$ cat src/rtl/ex_stage_if.sv
// ID/EX -> EX -> EX/MEM bundle for the execute stage.
// master: upstream/downstream side (drives ID/EX fields, sees stall and EX/MEM).
// slave : the execute stage itself.
interface ex_stage_if;
  logic        in_valid;
  logic        WriteReg;
  logic        MemToReg;
  logic        WriteMem;
  logic        MemRead;
  logic        Branch;
  logic        ALUSrc;
  logic [3:0]  ALUop;
  logic [31:0] pc_plus4;
  logic [31:0] Adat;
  logic [31:0] Bdat;
  logic [31:0] imm;
  logic [4:0]  regW;
  logic        flush;
  logic        stall;
  logic        valid_out;
  logic        WriteRegout;
  logic        MemToRegout;
  logic        WriteMemout;
  logic        MemReadout;
  logic        Branchout;
  logic [31:0] pcplusimm;
  logic        zero;
  logic [31:0] oALU;
  logic [31:0] Bdatout;
  logic [4:0]  regWout;

  modport master (
    output in_valid, WriteReg, MemToReg, WriteMem, MemRead, Branch, ALUSrc,
           ALUop, pc_plus4, Adat, Bdat, imm, regW, flush,
    input  stall, valid_out, WriteRegout, MemToRegout, WriteMemout, MemReadout,
           Branchout, pcplusimm, zero, oALU, Bdatout, regWout
  );

  modport slave (
    input  in_valid, WriteReg, MemToReg, WriteMem, MemRead, Branch, ALUSrc,
           ALUop, pc_plus4, Adat, Bdat, imm, regW, flush,
    output stall, valid_out, WriteRegout, MemToRegout, WriteMemout, MemReadout,
           Branchout, pcplusimm, zero, oALU, Bdatout, regWout
  );
endinterface

$ cat src/rtl/ex_stage.sv
// Execute stage: operand select, ALU, branch target, EX/MEM register and a
// 32-step shift-add multiplier that stalls upstream while it iterates.
//
// state | meaning
// IDLE  | accepting instructions; single-cycle ops complete here
// BUSY  | multiplier iterating, one shift-add step per cycle, stall high
// DONE  | product ready; EX/MEM takes the latched MUL, upstream released
module ex_stage (
  input logic     clk,
  input logic     rst_n,
  ex_stage_if.slave bus
);

  typedef enum logic [1:0] {IDLE, BUSY, DONE} state_t;

  localparam logic [3:0] OP_MUL = 4'd12;

  state_t      r_state, w_state_nxt;
  logic        w_stall, w_mul_start;
  logic [31:0] w_a, w_b, w_alu;

  logic [4:0]  r_cnt;
  logic [31:0] r_mcand, r_mplier, r_acc;
  logic [4:0]  r_l_ctrl;
  logic [4:0]  r_l_regw;
  logic [31:0] r_l_bdat, r_l_pc4, r_l_imm;

  logic        r_valid;
  logic [4:0]  r_ctrl;
  logic [31:0] r_target, r_alu, r_bdat;
  logic        r_zero;
  logic [4:0]  r_regw;

  assign w_a = bus.Adat;
  assign w_b = bus.ALUSrc ? bus.imm : bus.Bdat;

  // Single-cycle ALU; MUL never uses this path, so its slot is don't-care.
  always_comb begin
    w_alu = w_a + w_b;
    case (bus.ALUop)
      4'd1:    w_alu = w_a - w_b;
      4'd2:    w_alu = w_a & w_b;
      4'd3:    w_alu = w_a | w_b;
      4'd4:    w_alu = w_a ^ w_b;
      4'd5:    w_alu = ~(w_a | w_b);
      4'd6:    w_alu = {31'd0, $signed(w_a) < $signed(w_b)};
      4'd7:    w_alu = {31'd0, w_a < w_b};
      4'd8:    w_alu = w_b << w_a[4:0];
      4'd9:    w_alu = w_b >> w_a[4:0];
      4'd10:   w_alu = $unsigned($signed(w_b) >>> w_a[4:0]);
      4'd11:   w_alu = {w_b[15:0], 16'd0};
      default: w_alu = w_a + w_b;
    endcase
  end

  // State register.
  always_ff @(posedge clk or negedge rst_n) begin
    if (!rst_n) r_state <= IDLE;
    else        r_state <= w_state_nxt;
  end

  // Next state and stall; flush overrides everything and drops stall.
  always_comb begin
    w_state_nxt = r_state;
    w_stall     = 1'b0;
    w_mul_start = 1'b0;
    if (bus.flush) begin
      w_state_nxt = IDLE;
    end else begin
      case (r_state)
        IDLE: if (bus.in_valid && bus.ALUop == OP_MUL) begin
          w_stall     = 1'b1;
          w_mul_start = 1'b1;
          w_state_nxt = BUSY;
        end
        BUSY: begin
          w_stall = 1'b1;
          if (r_cnt == 5'd31) w_state_nxt = DONE;
        end
        DONE:    w_state_nxt = IDLE;
        default: w_state_nxt = IDLE;
      endcase
    end
  end

  // Stall is held low while reset is asserted, whatever the inputs show.
  assign bus.stall = w_stall & rst_n;

  // Multiplier operands, step counter and latched copy of the MUL's fields.
  always_ff @(posedge clk or negedge rst_n) begin
    if (!rst_n) begin
      r_cnt    <= '0;
      r_mcand  <= '0;
      r_mplier <= '0;
      r_acc    <= '0;
      r_l_ctrl <= '0;
      r_l_regw <= '0;
      r_l_bdat <= '0;
      r_l_pc4  <= '0;
      r_l_imm  <= '0;
    end else if (bus.flush) begin
      r_cnt <= '0;
    end else if (w_mul_start) begin
      r_cnt    <= '0;
      r_acc    <= '0;
      r_mcand  <= w_a;
      r_mplier <= w_b;
      r_l_ctrl <= {bus.WriteReg, bus.MemToReg, bus.WriteMem, bus.MemRead, bus.Branch};
      r_l_regw <= bus.regW;
      r_l_bdat <= bus.Bdat;
      r_l_pc4  <= bus.pc_plus4;
      r_l_imm  <= bus.imm;
    end else if (r_state == BUSY) begin
      if (r_mplier[0]) r_acc <= r_acc + r_mcand;
      r_mcand  <= r_mcand << 1;
      r_mplier <= r_mplier >> 1;
      r_cnt    <= r_cnt + 5'd1;
    end
  end

  // EX/MEM register: bubble unless a single-cycle op completes or MUL is done.
  always_ff @(posedge clk or negedge rst_n) begin
    if (!rst_n) begin
      r_valid  <= 1'b0;
      r_ctrl   <= '0;
      r_target <= '0;
      r_alu    <= '0;
      r_zero   <= 1'b0;
      r_bdat   <= '0;
      r_regw   <= '0;
    end else begin
      r_valid  <= 1'b0;
      r_ctrl   <= '0;
      r_target <= '0;
      r_alu    <= '0;
      r_zero   <= 1'b0;
      r_bdat   <= '0;
      r_regw   <= '0;
      if (!bus.flush) begin
        if (r_state == IDLE && bus.in_valid && bus.ALUop != OP_MUL) begin
          r_valid  <= 1'b1;
          r_ctrl   <= {bus.WriteReg, bus.MemToReg, bus.WriteMem, bus.MemRead, bus.Branch};
          r_target <= bus.pc_plus4 + (bus.imm << 2);
          r_alu    <= w_alu;
          r_zero   <= (w_alu == 32'd0);
          r_bdat   <= bus.Bdat;
          r_regw   <= bus.regW;
        end else if (r_state == DONE) begin
          r_valid  <= 1'b1;
          r_ctrl   <= r_l_ctrl;
          r_target <= r_l_pc4 + (r_l_imm << 2);
          r_alu    <= r_acc;
          r_zero   <= (r_acc == 32'd0);
          r_bdat   <= r_l_bdat;
          r_regw   <= r_l_regw;
        end
      end
    end
  end

  assign bus.valid_out   = r_valid;
  assign bus.WriteRegout = r_ctrl[4];
  assign bus.MemToRegout = r_ctrl[3];
  assign bus.WriteMemout = r_ctrl[2];
  assign bus.MemReadout  = r_ctrl[1];
  assign bus.Branchout   = r_ctrl[0];
  assign bus.pcplusimm   = r_target;
  assign bus.zero        = r_zero;
  assign bus.oALU        = r_alu;
  assign bus.Bdatout     = r_bdat;
  assign bus.regWout     = r_regw;

endmodule

$ cat src/flat_wrapper.sv
// flat-port wrapper written by rule: the top's interface ports become plain ports
module ex_stage_flat 
  (clk, rst_n, bus_in_valid, bus_WriteReg, bus_MemToReg, bus_WriteMem, bus_MemRead, bus_Branch, bus_ALUSrc, bus_ALUop, bus_pc_plus4, bus_Adat, bus_Bdat, bus_imm, bus_regW, bus_flush, bus_stall, bus_valid_out, bus_WriteRegout, bus_MemToRegout, bus_WriteMemout, bus_MemReadout, bus_Branchout, bus_pcplusimm, bus_zero, bus_oALU, bus_Bdatout, bus_regWout);
  ex_stage_if bus_i ();
  input logic clk;
  input logic rst_n;
  input wire logic [$bits(bus_i.in_valid)-1:0] bus_in_valid;
  input wire logic [$bits(bus_i.WriteReg)-1:0] bus_WriteReg;
  input wire logic [$bits(bus_i.MemToReg)-1:0] bus_MemToReg;
  input wire logic [$bits(bus_i.WriteMem)-1:0] bus_WriteMem;
  input wire logic [$bits(bus_i.MemRead)-1:0] bus_MemRead;
  input wire logic [$bits(bus_i.Branch)-1:0] bus_Branch;
  input wire logic [$bits(bus_i.ALUSrc)-1:0] bus_ALUSrc;
  input wire logic [$bits(bus_i.ALUop)-1:0] bus_ALUop;
  input wire logic [$bits(bus_i.pc_plus4)-1:0] bus_pc_plus4;
  input wire logic [$bits(bus_i.Adat)-1:0] bus_Adat;
  input wire logic [$bits(bus_i.Bdat)-1:0] bus_Bdat;
  input wire logic [$bits(bus_i.imm)-1:0] bus_imm;
  input wire logic [$bits(bus_i.regW)-1:0] bus_regW;
  input wire logic [$bits(bus_i.flush)-1:0] bus_flush;
  output wire logic [$bits(bus_i.stall)-1:0] bus_stall;
  output wire logic [$bits(bus_i.valid_out)-1:0] bus_valid_out;
  output wire logic [$bits(bus_i.WriteRegout)-1:0] bus_WriteRegout;
  output wire logic [$bits(bus_i.MemToRegout)-1:0] bus_MemToRegout;
  output wire logic [$bits(bus_i.WriteMemout)-1:0] bus_WriteMemout;
  output wire logic [$bits(bus_i.MemReadout)-1:0] bus_MemReadout;
  output wire logic [$bits(bus_i.Branchout)-1:0] bus_Branchout;
  output wire logic [$bits(bus_i.pcplusimm)-1:0] bus_pcplusimm;
  output wire logic [$bits(bus_i.zero)-1:0] bus_zero;
  output wire logic [$bits(bus_i.oALU)-1:0] bus_oALU;
  output wire logic [$bits(bus_i.Bdatout)-1:0] bus_Bdatout;
  output wire logic [$bits(bus_i.regWout)-1:0] bus_regWout;
  assign bus_i.in_valid = bus_in_valid;
  assign bus_i.WriteReg = bus_WriteReg;
  assign bus_i.MemToReg = bus_MemToReg;
  assign bus_i.WriteMem = bus_WriteMem;
  assign bus_i.MemRead = bus_MemRead;
  assign bus_i.Branch = bus_Branch;
  assign bus_i.ALUSrc = bus_ALUSrc;
  assign bus_i.ALUop = bus_ALUop;
  assign bus_i.pc_plus4 = bus_pc_plus4;
  assign bus_i.Adat = bus_Adat;
  assign bus_i.Bdat = bus_Bdat;
  assign bus_i.imm = bus_imm;
  assign bus_i.regW = bus_regW;
  assign bus_i.flush = bus_flush;
  assign bus_stall = bus_i.stall;
  assign bus_valid_out = bus_i.valid_out;
  assign bus_WriteRegout = bus_i.WriteRegout;
  assign bus_MemToRegout = bus_i.MemToRegout;
  assign bus_WriteMemout = bus_i.WriteMemout;
  assign bus_MemReadout = bus_i.MemReadout;
  assign bus_Branchout = bus_i.Branchout;
  assign bus_pcplusimm = bus_i.pcplusimm;
  assign bus_zero = bus_i.zero;
  assign bus_oALU = bus_i.oALU;
  assign bus_Bdatout = bus_i.Bdatout;
  assign bus_regWout = bus_i.regWout;
  ex_stage u_core (.clk(clk), .rst_n(rst_n), .bus(bus_i));
endmodule
$ cat config.mk
export PLATFORM = asap7
export DESIGN_NAME = ex_stage_flat
export DESIGN_NICKNAME = d
export VERILOG_FILES = /design/src/rtl/ex_stage_if.sv /design/src/rtl/ex_stage.sv /design/src/flat_wrapper.sv
export SDC_FILE = /design/constraint.sdc
export NUM_CORES = 1
export LEC_CHECK = 0
export ABC_AREA = 1
export ABC_CLOCK_PERIOD_IN_PS = 540
export BUFFER_PORTS_ARGS = -buffer_cell BUFx4_ASAP7_75t_R
export CAP_MARGIN = 0
export CORE_MARGIN = 1
export CORE_UTILIZATION = 45
export CORNER = TC
export DETAILED_ROUTE_END_ITERATION = 6
export PLACE_DENSITY = 0.7
export SYNTH_ARGS = -nofsm -noshare
export SYNTH_HDL_FRONTEND = slang
export SYNTH_SLANG_ARGS = --single-unit
$ cat constraint.sdc
# times in ps, capacitances in fF
create_clock -name clk -period 540 [get_ports clk]
set_input_delay 27 -clock clk [delete_from_list [all_inputs] [get_ports clk]]
set_output_delay 27 -clock clk [all_outputs]
set_load 5 [all_outputs]
* Word-level counts from Yosys, hierarchy flattened
Cells that the tools add are included.
** Cells by class
- Add/subtract/negate cells :: 6
- Order comparisons :: 2
- Equal/unequal tests :: 18
- Shift operators :: 3
- Muxes and demuxes :: 42
- Bitwise gates (word level) :: 6
- Reductions and logical operators :: 13
** Operators with widths (number)
- 32-bit two-way mux :: 17
- 32-bit one-hot mux with 11 select lines :: 1
- 32-bit adder :: 4
- 32-bit logical NOT :: 2
- 32-bit < comparator :: 2
- 5-bit two-way mux :: 9
- 32-bit bitwise AND :: 1
- 32-bit inverter :: 1
- 32-bit bitwise OR :: 1
- 32-bit by 5-bit << shifter with 32-bit output :: 1
- 32-bit by 5-bit right shift with 32-bit output :: 1
- 32-bit by 5-bit >>> shifter with 32-bit output :: 1
- 32-bit subtractor :: 1
- 32-bit XOR :: 1
- 4-bit equality test, second input constant :: 5
- 4-bit by 3-bit equality test with 1-bit output, second input constant :: 4
- 1-bit two-way mux :: 10
- 4-bit by 2-bit equality test with 1-bit output, second input constant :: 2
- 2-bit two-way mux :: 3
- 3-bit by 2-bit != test with 1-bit output, second input constant :: 2
- 2-bit AND reduction :: 3
- 5-bit by 1-bit adder with 5-bit output, second input constant :: 1
- 5-bit equality test, second input constant :: 1
- 4-bit by 1-bit equality test with 1-bit output, second input constant :: 1
- other kinds (12) :: 15
** Storage, ports and cells
- Bits in registers :: 315
- Input bits :: 147
- Output and inout bits :: 109
- Word-level logic and storage cells :: 107

* Longest topological paths before layout
Gate-level depths: netlist of the first run.
- Depth after elaboration :: 7
- Gate-level depth with buffers :: 25
- Gate-level depth less buffers :: 22

* Least setup slack after synthesis of the first run
OpenSTA, ideal clock, no wires.
- Path kind :: input to register
- Start :: input port bus_ALUSrc
- End :: register u_core.r_zero (netlist: u_core.bus.zero)
- Setup time :: 8.1 ps
- Data arrival time :: 497.0 ps
- Required time :: 531.9 ps
- Path slack :: 34.9 ps
- Cell stages on the path :: 24
- Buffers on the path :: 3
- Cells stage by stage :: BUFx6f -> INVx5 -> BUFx12f -> BUFx6f -> NAND2x1 -> AOI21x1 -> INVx2 -> FAx1 -> INVx1 -> AOI21x1 -> OAI21x1 -> NOR3x1 -> NOR2x1 -> NOR2x1 -> NOR2x1 -> XOR2x1 -> OAI21x1 -> NOR2x1 -> NAND2x1 -> NOR2x1 -> NAND2x1 -> NOR2x1 -> NAND2x1 -> AOI21x1
** On the way
- Longest elaborated chain between the ends :: 7
- Elaborated cells on any way between the ends :: 16
- Classes of those cells :: add/sub (2); order compare (2); shift (3); mux (4); bitwise (4); reduce/logical (1)
** Ends and longest elaborated chain
- start: declaration :: RTL line flat_wrapper.sv:13 : input wire logic [$bits(bus_i.ALUSrc)-1:0] bus_ALUSrc;
- 32-bit two-way mux * :: RTL line ex_stage.sv:35 : assign w_b = bus.ALUSrc ? bus.imm : bus.Bdat;
- parallel branches: the longest is 2 deep, another holds 32-bit adder
- 32-bit one-hot mux with 11 select lines * :: RTL line ex_stage.sv:40 : case (bus.ALUop)
- 32-bit logical NOT * :: RTL line ex_stage.sv:145 : r_zero <= (w_alu == 32'd0);
- 1-bit two-way mux * :: RTL line ex_stage.sv:140 : if (r_state == IDLE && bus.in_valid && bus.ALUop != OP_MUL) begin
- 1-bit two-way mux * :: RTL line ex_stage.sv:139 : if (!bus.flush) begin
- end signal: assignment :: RTL line ex_stage.sv:145
- end signal: assignment :: RTL line ex_stage.sv:153 : r_zero <= (r_acc == 32'd0);
- end: declaration :: RTL line ex_stage.sv:31 : logic r_zero;
Every way passes the cells marked *.
A chain may end at the register's enable or synchronous reset.

* Worst setup path in the final report of the first run
- Start :: register u_core.r_state[0]
- End :: output port bus_stall
** On the way
- Longest elaborated chain between the ends :: 4
- Elaborated cells on any way between the ends :: 5
- Classes of those cells :: eq/ne (1); mux (2); bitwise (1); reduce/logical (1)
** Ends and longest elaborated chain
- start: declaration :: RTL line ex_stage.sv:18 : state_t r_state, w_state_nxt;
- start signal: assignment :: RTL line ex_stage.sv:59 : else r_state <= w_state_nxt;
- 2-bit by 1-bit equality test with 1-bit output / 2-bit logical NOT (equally long branches) :: RTL line ex_stage.sv:70 : case (r_state)
- 1-bit one-hot mux with 2 select lines * :: RTL line ex_stage.sv:70
- 1-bit two-way mux * :: RTL line ex_stage.sv:67 : if (bus.flush) begin
- 1-bit bitwise AND * :: RTL line ex_stage.sv:87 : assign bus.stall = w_stall & rst_n;
- end: declaration :: RTL line flat_wrapper.sv:21 : output wire logic [$bits(bus_i.stall)-1:0] bus_stall;
Every way passes the cells marked *; elsewhere a longest branch is shown, timed or not.

==> results.sh, run 1 <==
export IMPL_status="finished, violations left"
export IMPL_violations="negative hold slack"
export IMPL_initial_utilization_pct=45.29
export IMPL_m4WireLength_um=2442
export IMPL_residual_drc_count=0
export IMPL_total_power_mw=2.752
export IMPL_r2r_setup_slack_ps=53
export IMPL_fmax_mhz=2045
export IMPL_grt_setup_unrepaired="false"
export IMPL_highest_signal_layer="M6"
export IMPL_share_of_cells_above_drive_strength_1_pct=26.75
export IMPL_setup_violations=0
export IMPL_worst_path_required_time_ps=513
export IMPL_min_period_ps=489.0
export IMPL_pin_count=256
export IMPL_core_region_area_sq_um=1069
export IMPL_yosys_most_used_dff="DFFASRHQNx1"
export IMPL_fp_dieH_um=34.80
export IMPL_hold_slack_ps=-1.402
export IMPL_antenna_diode_count=0
export IMPL_drv_slew=0
export IMPL_cts_reportedPaths_clkPinSlew_ps=17
export IMPL_synth_distinct_cells=49
export IMPL_hold_fix_buffers_cts=272
export IMPL_cts_resized=0
export IMPL_portBuffers=255
export IMPL_crit_fanout=44
export IMPL_cts_root_buf="BUFx8"
export IMPL_area_growth_pct=15.00
export IMPL_synth_area_top_cells="DFFASRHQNx1 25%, AOI21x1 9.4%, NOR2x1 8.0%"
export IMPL_drtAntennaViolNets=0
export IMPL_dieWidth_um=34.80
export IMPL_power_static_leakage_nw=418.6
export IMPL_max_slew_margin_rel_pct=16.87
export IMPL_m2Wirelength_um=4930
export IMPL_async_flop_share_pct=100.0
export IMPL_cts_sinks=315
export IMPL_filler_cell_count=5743
export IMPL_setup_tns_ps=0
export IMPL_netlist_area_leader_share_pct=24.66
export IMPL_globalRouteTotalUtil_pct=15.04
export IMPL_ir_drop_mv=4.247
export IMPL_syn_area_per_cell_sq_um=0.1153
export IMPL_max_cap_violations=0
export IMPL_global_route_overflow_total=0
export IMPL_clkLatencyLatePin_ps=93
export IMPL_seq_area_frac_synth_pct=24.66
export IMPL_cellPowerDensity_nw_per_um2=4941
export IMPL_drt_first_pass_iters=4
export IMPL_viasPerCell=8.053
export IMPL_cts_max_level=1
export IMPL_timing_clock_skew_ps=11.38
export IMPL_via_count=42656
export IMPL_first_pass_grt_wire_length_um=22390
export IMPL_critPathArrivalTime_ps=462
export IMPL_synthDominantAreaCellType="DFFASRHQNx1"
export IMPL_route_m3_wl_um=7515
export IMPL_num_rows=121
export IMPL_critical_path_startpoint_type="flop"
export IMPL_yosys_register_bits=315
export IMPL_die_area_sq_um=1211
export IMPL_grt_start_max_net_pins=131
export IMPL_cts_tree="done"
export IMPL_synthesis_area_sq_um=484.2
export IMPL_timing_critical_path_to_type="primary output"
export IMPL_final_hold_violation_count=1
export IMPL_grt_pass1_vias=36094
export IMPL_tightest_slew_ps=266.0
export IMPL_layout_nets=5133
export IMPL_timing_final_crit_share_pct=90.56
export IMPL_first_iter_violations=1005
export IMPL_ctsLongestPathBuffers=3
export IMPL_detailed_place_hpwl_um=12520
export IMPL_setup_worst_path_class="reg2out"
export IMPL_cts_inserted_buffers=19
export IMPL_syn_instance_count=4200
export IMPL_ys_warn_count=1
export IMPL_hold_class="in2async"
export IMPL_gp_congestion=0.7223
export IMPL_route_detailed_wl_per_inst_um=2.970
export IMPL_cts_post_setup_buffers_inserted=0
export IMPL_wirelength_um=15730
[registers in the layout, summed over array words and instances (netlist names)]
name and cells:
u_core.bus.oALU 32, u_core.bus.zero 1, u_core.r_ctrl 5, u_core.bus.pcplusimm 32
u_core.r_acc 32, u_core.r_cnt 5, u_core.r_l_pc4 32, u_core.r_l_bdat 32
u_core.r_l_imm 30, u_core.bus.regWout 5, u_core.r_l_regw 5, u_core.r_mcand 32
u_core.bus.Bdatout 32, u_core.r_state 2, u_core.bus.valid_out 1, u_core.r_l_ctrl 5
u_core.r_mplier 32
[worst max-delay path, stage by stage, from the launching register on]
cell and delay, ps:
DFFASRHQNx1 118, INVx1 42, NAND2x1 36, NOR2x1 29, BUFx3 54, OA21x2 44, BUFx4 32
[cell usage after synthesis, types with 19 or more instances]
cell / count
AND3x1: 183
OR3x1: 44
NAND2x1: 419
AND2x2: 270
DFFASRHQNx1: 315
INVx1: 584
AO21x1: 383
AO32x1: 66
AO221x1: 77
NAND2x2: 45
BUFx2: 177
XOR2x2: 126
OR2x2: 34
MAJx2: 19
AOI21x1: 391
NOR2x1: 445
OAI21x1: 316
NAND3x1: 42
OA21x2: 116
[worst paths after layout]
| check | startpoint | end | cells after the start |
|---|---|---|---|
| min in group clk | bus_Adat[28] | u_core.r_mcand[28] | 4 |
| hold / removal | rst_n | u_core.r_acc[20] | 4 |
| setup / recovery | u_core.r_state[0] | bus_stall | 6 |
| hold reg to reg | u_core.r_acc[1] | u_core.r_acc[1] | 1 |
| max in group asynchronous | rst_n | u_core.bus.Bdatout[9] | 5 |
| setup reg to reg | u_core.r_l_pc4[2] | u_core.bus.pcplusimm[24] | 19 |
[power breakdown]
part | switching [mW] | internal (mW) | leakage, nW | total [mW]
clock network | 0.252 | 0.267 | 11.1 | 0.519
registers | 0.0910 | 0.657 | 50.1 | 0.748
logic | 0.865 | 0.620 | 357 | 1.49
total | 1.21 | 1.54 | 419 | 2.75
[final cells by class]
class	count	area, sq um	area share (%)
Multi-Input combinational cell	3097	323.0	58.01
Tie cell	315	13.78	2.474
Tap cell	303	8.835	1.587
Clock buffer	27	6.809	1.223
Clock inverter	6	0.5249	0.09426
Inverter	591	26.10	4.687
Timing Repair Buffer	643	58.38	10.48
Sequential cell	315	119.4	21.44
[routing by layer]
layer	vias to the layer above	GRT usage (%)
M1	15156	-
M3	3788	30.38
M6	0	0.2669
M7	-	0
M5	15	4.472
M2	23176	33.08
M4	521	5.527
[cells in the final DEF (no fill, tap or decap), types with 5 or more instances in the layout]
cell type    Yosys  layout
OR4x1            9       9
NOR2x1         445     445
INVx2            6      13
OAI22x1         13      13
BUFx8            0       6
NOR3x1          17      17
AO32x1          66      66
AO221x1         77      77
AND3x1         183     183
XNOR2x2         17      17
OA21x2         116     116
AOI221x1         7       7
OR5x1            5       5
BUFx2          177     279
BUFx16f          0      16
OA211x2          5       5
NOR2x2           6       6
INVx1          584     577
XOR2x2         126     126
BUFx6f           6      18
BUFx3            4      87
NAND2x1        419     419
BUFx10           0       8
AOI22x1          9       9
OR3x1           44      44
MAJx2           19      19
AO21x1         383     383
DFFASRHQNx1    315     315
OAI21x1        316     316
AND2x2         270     270
NAND2x2         45      45
OR2x2           34      34
TIEHIx1          1     315
NAND3x1         42      42
BUFx4            2     254
AOI21x1        391     391
AO22x1          10      10
[cell families (layout without fill, tap and decap cells)]
| group | Yosys count | after routing | synth area share [%] |
|---|---|---|---|
| AO/OA/AOI/OAI | 1402 | 1402 | 31.96 |
| XOR/XNOR | 145 | 145 | 4.809 |
| adder cells (fa/ha/maj) | 23 | 23 | 0.6835 |
| buffers and inverters | 787 | 1267 | 8.618 |
| flip-flops | 315 | 315 | 24.66 |
| other | 1 | 315 | 0.009033 |
| AND/OR/NAND/NOR | 1527 | 1527 | 29.26 |
[through the flow]
stage | utilization, % | std cells | setup WS, ps | area [sq um]
after floorplan | - | 4514 | 34.89 | 497.9
after global placement | 49.48 | 4987 | 1.211 | 529.0
after detailed placement | 49.48 | 4987 | -2.315 | 529.0
after CTS | 52.02 | 5292 | 49.44 | 556.1
after global routing | 52.09 | 5297 | 33.15 | 556.9
final | 52.09 | 5297 | 50.99 | 556.9
No activity file was read; power rests on OpenSTA's default activity.
==> run 2, diff against run 1 <==
ABC_CLOCK_PERIOD_IN_PS = 600   (was 540)
clock period = 600 ps   (was 540 ps; I/O delays follow)
==> results.sh, run 2 (synthesis gave the netlist of run 1 again) <==
export IMPL_violations="max-slew violations"
export IMPL_detailed_place_hpwl_um=12380
export IMPL_layout_nets=5070
export IMPL_drtAntennaViolNets=0
export IMPL_critical_path_startpoint_type="flop"
export IMPL_first_pass_grt_wire_length_um=22230
export IMPL_fp_dieH_um=34.80
export IMPL_initial_utilization_pct=45.29
export IMPL_timing_clock_skew_ps=13.02
export IMPL_r2r_setup_slack_ps=115
export IMPL_status="finished, violations left"
export IMPL_dieWidth_um=34.80
export IMPL_grt_setup_unrepaired="false"
export IMPL_hold_class="in2reg"
export IMPL_regToRegEndpoint="u_core.bus.pcplusimm[24]"
export IMPL_wirelength_um=15610
export IMPL_layout_cells_most_common_list="577 x INVx1, 445 x NOR2x1, 419 x NAND2x1"
export IMPL_timing_critical_path_to_type="flop"
export IMPL_share_of_cells_above_drive_strength_1_pct=25.80
export IMPL_first_iter_violations=1023
export IMPL_residual_drc_count=0
export IMPL_cts_sinks=315
export IMPL_portBuffers=255
export IMPL_area_growth_pct=13.92
export IMPL_antenna_diode_count=0
export IMPL_max_slew_margin_rel_pct=-6.535
export IMPL_slowest_delay_ps=69
export IMPL_cts_tree="done"
export IMPL_die_area_sq_um=1211
export IMPL_min_period_ps=485.1
export IMPL_setup_violations=0
export IMPL_placement_cell_area_sq_um=523.6
export IMPL_pin_count=256
export IMPL_ctsLongestPathBuffers=3
export IMPL_tightest_slew_ps=340.9
export IMPL_worstReg2RegStart="u_core.r_l_imm[0]"
export IMPL_worst_path_buf_inv=3
export IMPL_cts_max_level=1
export IMPL_route_detailed_wl_per_inst_um=2.984
export IMPL_grt_start_max_net_pins=122
export IMPL_clkLatencyLatePin_ps=97
export IMPL_cellPowerDensity_nw_per_um2=4502
export IMPL_worst_path_dominant_cell_family="compound AO/OA/AOI/OAI gates"
export IMPL_num_rows=121
export IMPL_viasPerCell=8.043
export IMPL_gp_congestion=0.7150
export IMPL_setup_tns_ps=0
export IMPL_power_static_leakage_nw=411.2
export IMPL_fmax_mhz=2061
export IMPL_worst_path_required_time_ps=670
export IMPL_cts_root_buf="BUFx8"
export IMPL_drt_first_pass_iters=5
export IMPL_via_count=42088
export IMPL_global_route_overflow_total=0
export IMPL_timing_final_crit_share_pct=80.86
export IMPL_final_common_cell="INVx1"
export IMPL_hold_end="u_core.r_mcand[5]"
export IMPL_globalRouteTotalUtil_pct=14.93
export IMPL_core_region_area_sq_um=1069
export IMPL_ir_drop_mv=3.756
export IMPL_cts_reportedPaths_clkPinSlew_ps=19
export IMPL_cts_inserted_buffers=20
export IMPL_final_area_sq_um=551.6
export IMPL_critical_path_most_common_cell="NAND2x1"
export IMPL_crit_fanout=4
export IMPL_grt_pass1_vias=35798
export IMPL_setup_worst_path_class="reg2reg"
export IMPL_ff2ff_path_depth=19
export IMPL_worstPathCellList="NOR2x1 > FAx1 > INVx1 > NAND2x1 > NAND2x1 > NAND2x1 > INVx1 > NAND2x1 > AOI21x1 > NAND2x1 > AO21x1 > AOI21x1 > NOR2x1 > INVx1 > AO21x1 > AOI21x1 > OAI21x1 > AO21x1 > AOI21x1"
export IMPL_hold_path_depth=3
export IMPL_crit_slowest_cell="DFFASRHQNx1"
export IMPL_filler_cell_count=5837
export IMPL_final_hold_violation_count=0
export IMPL_max_cap_violations=0
export IMPL_hold_slack_ps=1.405
export IMPL_critPathArrivalTime_ps=555
export IMPL_min_delay_start="bus_Adat[5]"
export IMPL_drv_slew=41
==> run 2: final cells by class <==
type	count	area, sq um	area share, %
multi-input cells	3097	323.0	58.56
flip-flops and latches	315	119.4	21.65
repair buffers	579	52.24	9.471
inverters	591	26.10	4.731
tie cells	315	13.78	2.498
well taps	303	8.835	1.602
clock buffers	27	7.173	1.300
clock inverters	6	1.050	0.1903
==> run 2: power by group <==
| part | total, mW | switching [mW] | internal (mW) |
|---|---|---|---|
| Combinational | 1.32 | 0.774 | 0.545 |
| Clock | 0.491 | 0.236 | 0.256 |
| Sequential | 0.673 | 0.0814 | 0.591 |
| Total | 2.48 | 1.09 | 1.39 |
==> run 2: repair_timing <==
| action | CTS | global route |
|---|---|---|
| endpoints found under the hold margin | 309 | 0 |
| setup buffers | 0 | 0 |
| hold buffers | 264 | 0 |
==> run 2: tightest hold or removal path: stages <==
cell and delay [ps]:
BUFx4 28, AND3x1 25, AO221x1 24
==> run 2: layer usage <==
layer  vias up  GRT usage (%)  wire length [um]
M2       22920          32.94              4869
M5          16          5.310               904
M4         518          5.317              2452
M7           -              0                 5
M3        3602          29.70              7362
M6           2              0                18
M1       15030              -                 -
==> run 2: worst max path at each step <==
stage / start / endpoint / depth (start not counted)
finish: u_core.r_l_imm[0] / u_core.bus.pcplusimm[24] / 19
global route: u_core.r_l_pc4[2] / u_core.bus.pcplusimm[24] / 19
CTS: u_core.r_l_imm[0] / u_core.bus.pcplusimm[24] / 19
detailed placement: bus_ALUSrc / u_core.bus.zero / 22
global placement: bus_ALUSrc / u_core.bus.zero / 22
floorplan: bus_ALUSrc / u_core.bus.zero / 24
==> run 2: metrics by stage <==
step | utilization, % | setup WS, ps | total power, mW | std cells
6_report | 51.60 | 114.9 | 2.483 | 5233
5_1_grt | 51.60 | 98.19 | 2.554 | 5233
4_1_cts | 51.55 | 122.9 | 2.466 | 5232
3_5_place_dp | 48.98 | 47.49 | 1.942 | 4935
3_3_place_gp | 48.98 | 52.40 | 1.932 | 4935
2_1_floorplan | - | 91.89 | 1.722 | 4514
==> run 3, diff against run 2 <==
ABC_CLOCK_PERIOD_IN_PS = 400   (was 600)
PLACE_DENSITY = 0.73   (was 0.7)
clock period = 400 ps   (was 600 ps; I/O delays follow)
==> results.sh, run 3 (synthesis gave the netlist of run 1 again) <==
export IMPL_cts_inserted_buffers=19
export IMPL_first_pass_grt_wire_length_um=24120
export IMPL_residual_drc_count=0
export IMPL_cts_sinks=315
export IMPL_share_of_cells_above_drive_strength_1_pct=36.83
export IMPL_viasPerCell=7.656
export IMPL_via_count=46218
export IMPL_dp_cells=5668
export IMPL_pin_count=256
export IMPL_share_of_the_core_filled_with_cells_in_the_final_layout_pct=58.64
export IMPL_min_delay_start="bus_Adat[12]"
export IMPL_cts_root_buf="BUFx8"
export IMPL_tightest_slew_ps=265.9
export IMPL_max_slew_margin_rel_pct=16.90
export IMPL_clkLatencyLatePin_ps=93
export IMPL_detailed_place_hpwl_um=13800
export IMPL_m2Wirelength_um=4828
export IMPL_area_growth_pct=29.47
export IMPL_first_iter_violations=1036
export IMPL_layout_cells_non_filler=6037
export IMPL_route_detailed_wl_per_inst_um=2.809
export IMPL_antenna_diode_count=0
export IMPL_regToRegEndpoint="u_core.bus.pcplusimm[30]"
export IMPL_grt_start_max_net_pins=115
export IMPL_final_hold_violation_count=0
export IMPL_route_m3_wl_um=8095
export IMPL_drtAntennaViolNets=0
export IMPL_cts_reportedPaths_clkPinSlew_ps=18
export IMPL_status="finished, violations left"
export IMPL_num_rows=121
export IMPL_initial_utilization_pct=45.29
export IMPL_hold_class="in2reg"
export IMPL_drv_slew=0
export IMPL_grt_setup_unrepaired="true"
export IMPL_timing_clock_skew_ps=8.418
export IMPL_layout_nets=5873
export IMPL_placement_cell_area_sq_um=592.7
export IMPL_cellPowerDensity_nw_per_um2=6513
export IMPL_hold_path_depth=4
export IMPL_fp_dieH_um=34.80
export IMPL_setup_violations=19
export IMPL_violations="negative setup slack"
export IMPL_ctsLongestPathBuffers=3
export IMPL_max_cap_violations=0
export IMPL_timing_final_crit_share_pct=110.4
export IMPL_crit_fanout=3
export IMPL_critPathArrivalTime_ps=511
export IMPL_ir_drop_mv=6.627
export IMPL_portBuffers=255
export IMPL_fin_ws_ps=-41.41
export IMPL_timing_critical_path_to_type="flop"
export IMPL_critical_path_startpoint_type="flop"
export IMPL_r2r_setup_slack_ps=-41
export IMPL_worstReg2RegStart="u_core.r_l_pc4[2]"
export IMPL_dieWidth_um=34.80
export IMPL_layout_cells_most_common_list="730 x BUFx3, 570 x INVx1, 443 x NOR2x1"
export IMPL_fmax_mhz=2265
export IMPL_worst_path_required_time_ps=470
export IMPL_power_static_leakage_nw=524.2
export IMPL_min_period_ps=441.4
export IMPL_hold_end="u_core.r_mcand[12]"
export IMPL_hold_slack_ps=1.515
export IMPL_wirelength_um=16960
export IMPL_ff2ff_path_depth=19
export IMPL_gp_congestion=0.7308
export IMPL_cts_tree="done"
export IMPL_globalRouteTotalUtil_pct=16.21
export IMPL_core_region_area_sq_um=1069
export IMPL_final_common_cell="BUFx3"
export IMPL_cts_max_level=1
export IMPL_final_area_sq_um=626.9
export IMPL_drt_first_pass_iters=6
export IMPL_setup_worst_path_class="reg2reg"
export IMPL_m4WireLength_um=2708
export IMPL_die_area_sq_um=1211
export IMPL_global_route_overflow_total=0
export IMPL_grt_pass1_vias=40002
[run 3: changes by cell type in the layout (fill, tap and decap cells not counted), sizes merged]
| cell | before | now |
|---|---|---|
| INV | 595 | 603 |
| BUF | 606 | 1403 |
| CKINVDC | 2 | 1 |
[run 3: worst max-delay path, cell delays in order, from the launching register on]
cell and delay (ps):
DFFASRHQNx1 63, NOR2x1 23, FAx1 25, INVx1 18
NAND2x1 18, NAND2x1 14, NAND2x1 18, INVx2 11
NAND2x1 14, AOI21x1 17, NAND2x1 17, AO21x1 25
AOI21x1 19, OAI21x1 23, OAI21x1 18, AOI21x1 24
OAI21x1 19, AOI21x1 17, OAI21x1 15, AOI21x1 13
[run 3: what timing repair did]
action                                 CTS  global route
setup buffers                           16            22
gates resized for setup                  6            34
pin swaps                               39            49
endpoints found under the hold margin  233             0
hold buffers                           301             0
cloned                                   0             1
setup endpoints to repair               19            35
[run 3: routing by layer]
metal / vias to the layer above / part of all wire (%) / track usage, %
M1: 16637 / - / -
M7: - / 0.32 / 0.4053
M6: 10 / 0.23 / 0.01511
M5: 44 / 7.3 / 6.954
M2: 24521 / 28 / 33.91
M3: 4349 / 48 / 32.88
M4: 657 / 16 / 5.540
[run 3: worst max-delay path by stage]
| stage | slack, ps | cells after the start | start | to |
|---|---|---|---|---|
| after global placement | -85 | 23 | bus_ALUSrc | u_core.bus.zero |
| after CTS | -34 | 19 | u_core.r_l_pc4[2] | u_core.bus.pcplusimm[30] |
| after global routing | -59 | 19 | u_core.r_l_pc4[2] | u_core.bus.pcplusimm[30] |
| after detailed placement | -92 | 23 | bus_ALUSrc | u_core.bus.zero |
| after floorplan | -76 | 24 | bus_ALUSrc | u_core.bus.zero |
| final | -41 | 19 | u_core.r_l_pc4[2] | u_core.bus.pcplusimm[30] |
[run 3: through the flow]
| stage | setup WS, ps | setup TNS (ps) | total power [mW] |
|---|---|---|---|
| detailed placement | -92.07 | -2289 | 3.230 |
| global placement | -85.44 | -2123 | 3.207 |
| floorplan | -75.51 | -365.7 | 2.587 |
| CTS | -33.73 | -242.4 | 4.013 |
| finish | -41.41 | -353.1 | 4.083 |
| global route | -59.22 | -616.4 | 4.192 |
[run 3: final cells by class]
class	instances	area, sq um
inverters	591	26.29
repair buffers	1382	126.4
repair inverters	1	0.1021
well taps	303	8.835
clock inverters	12	1.516
flip-flops and latches	315	119.4
clock buffers	21	6.036
tie cells	315	13.78
multi-input cells	3097	324.5
fillers	5442	442.2
[run 3: where the power goes]
group	internal [mW]	switching, mW	total, mW
Clock	0.339	0.364	0.703
Combinational	1.11	1.27	2.38
Sequential	0.886	0.115	1.00
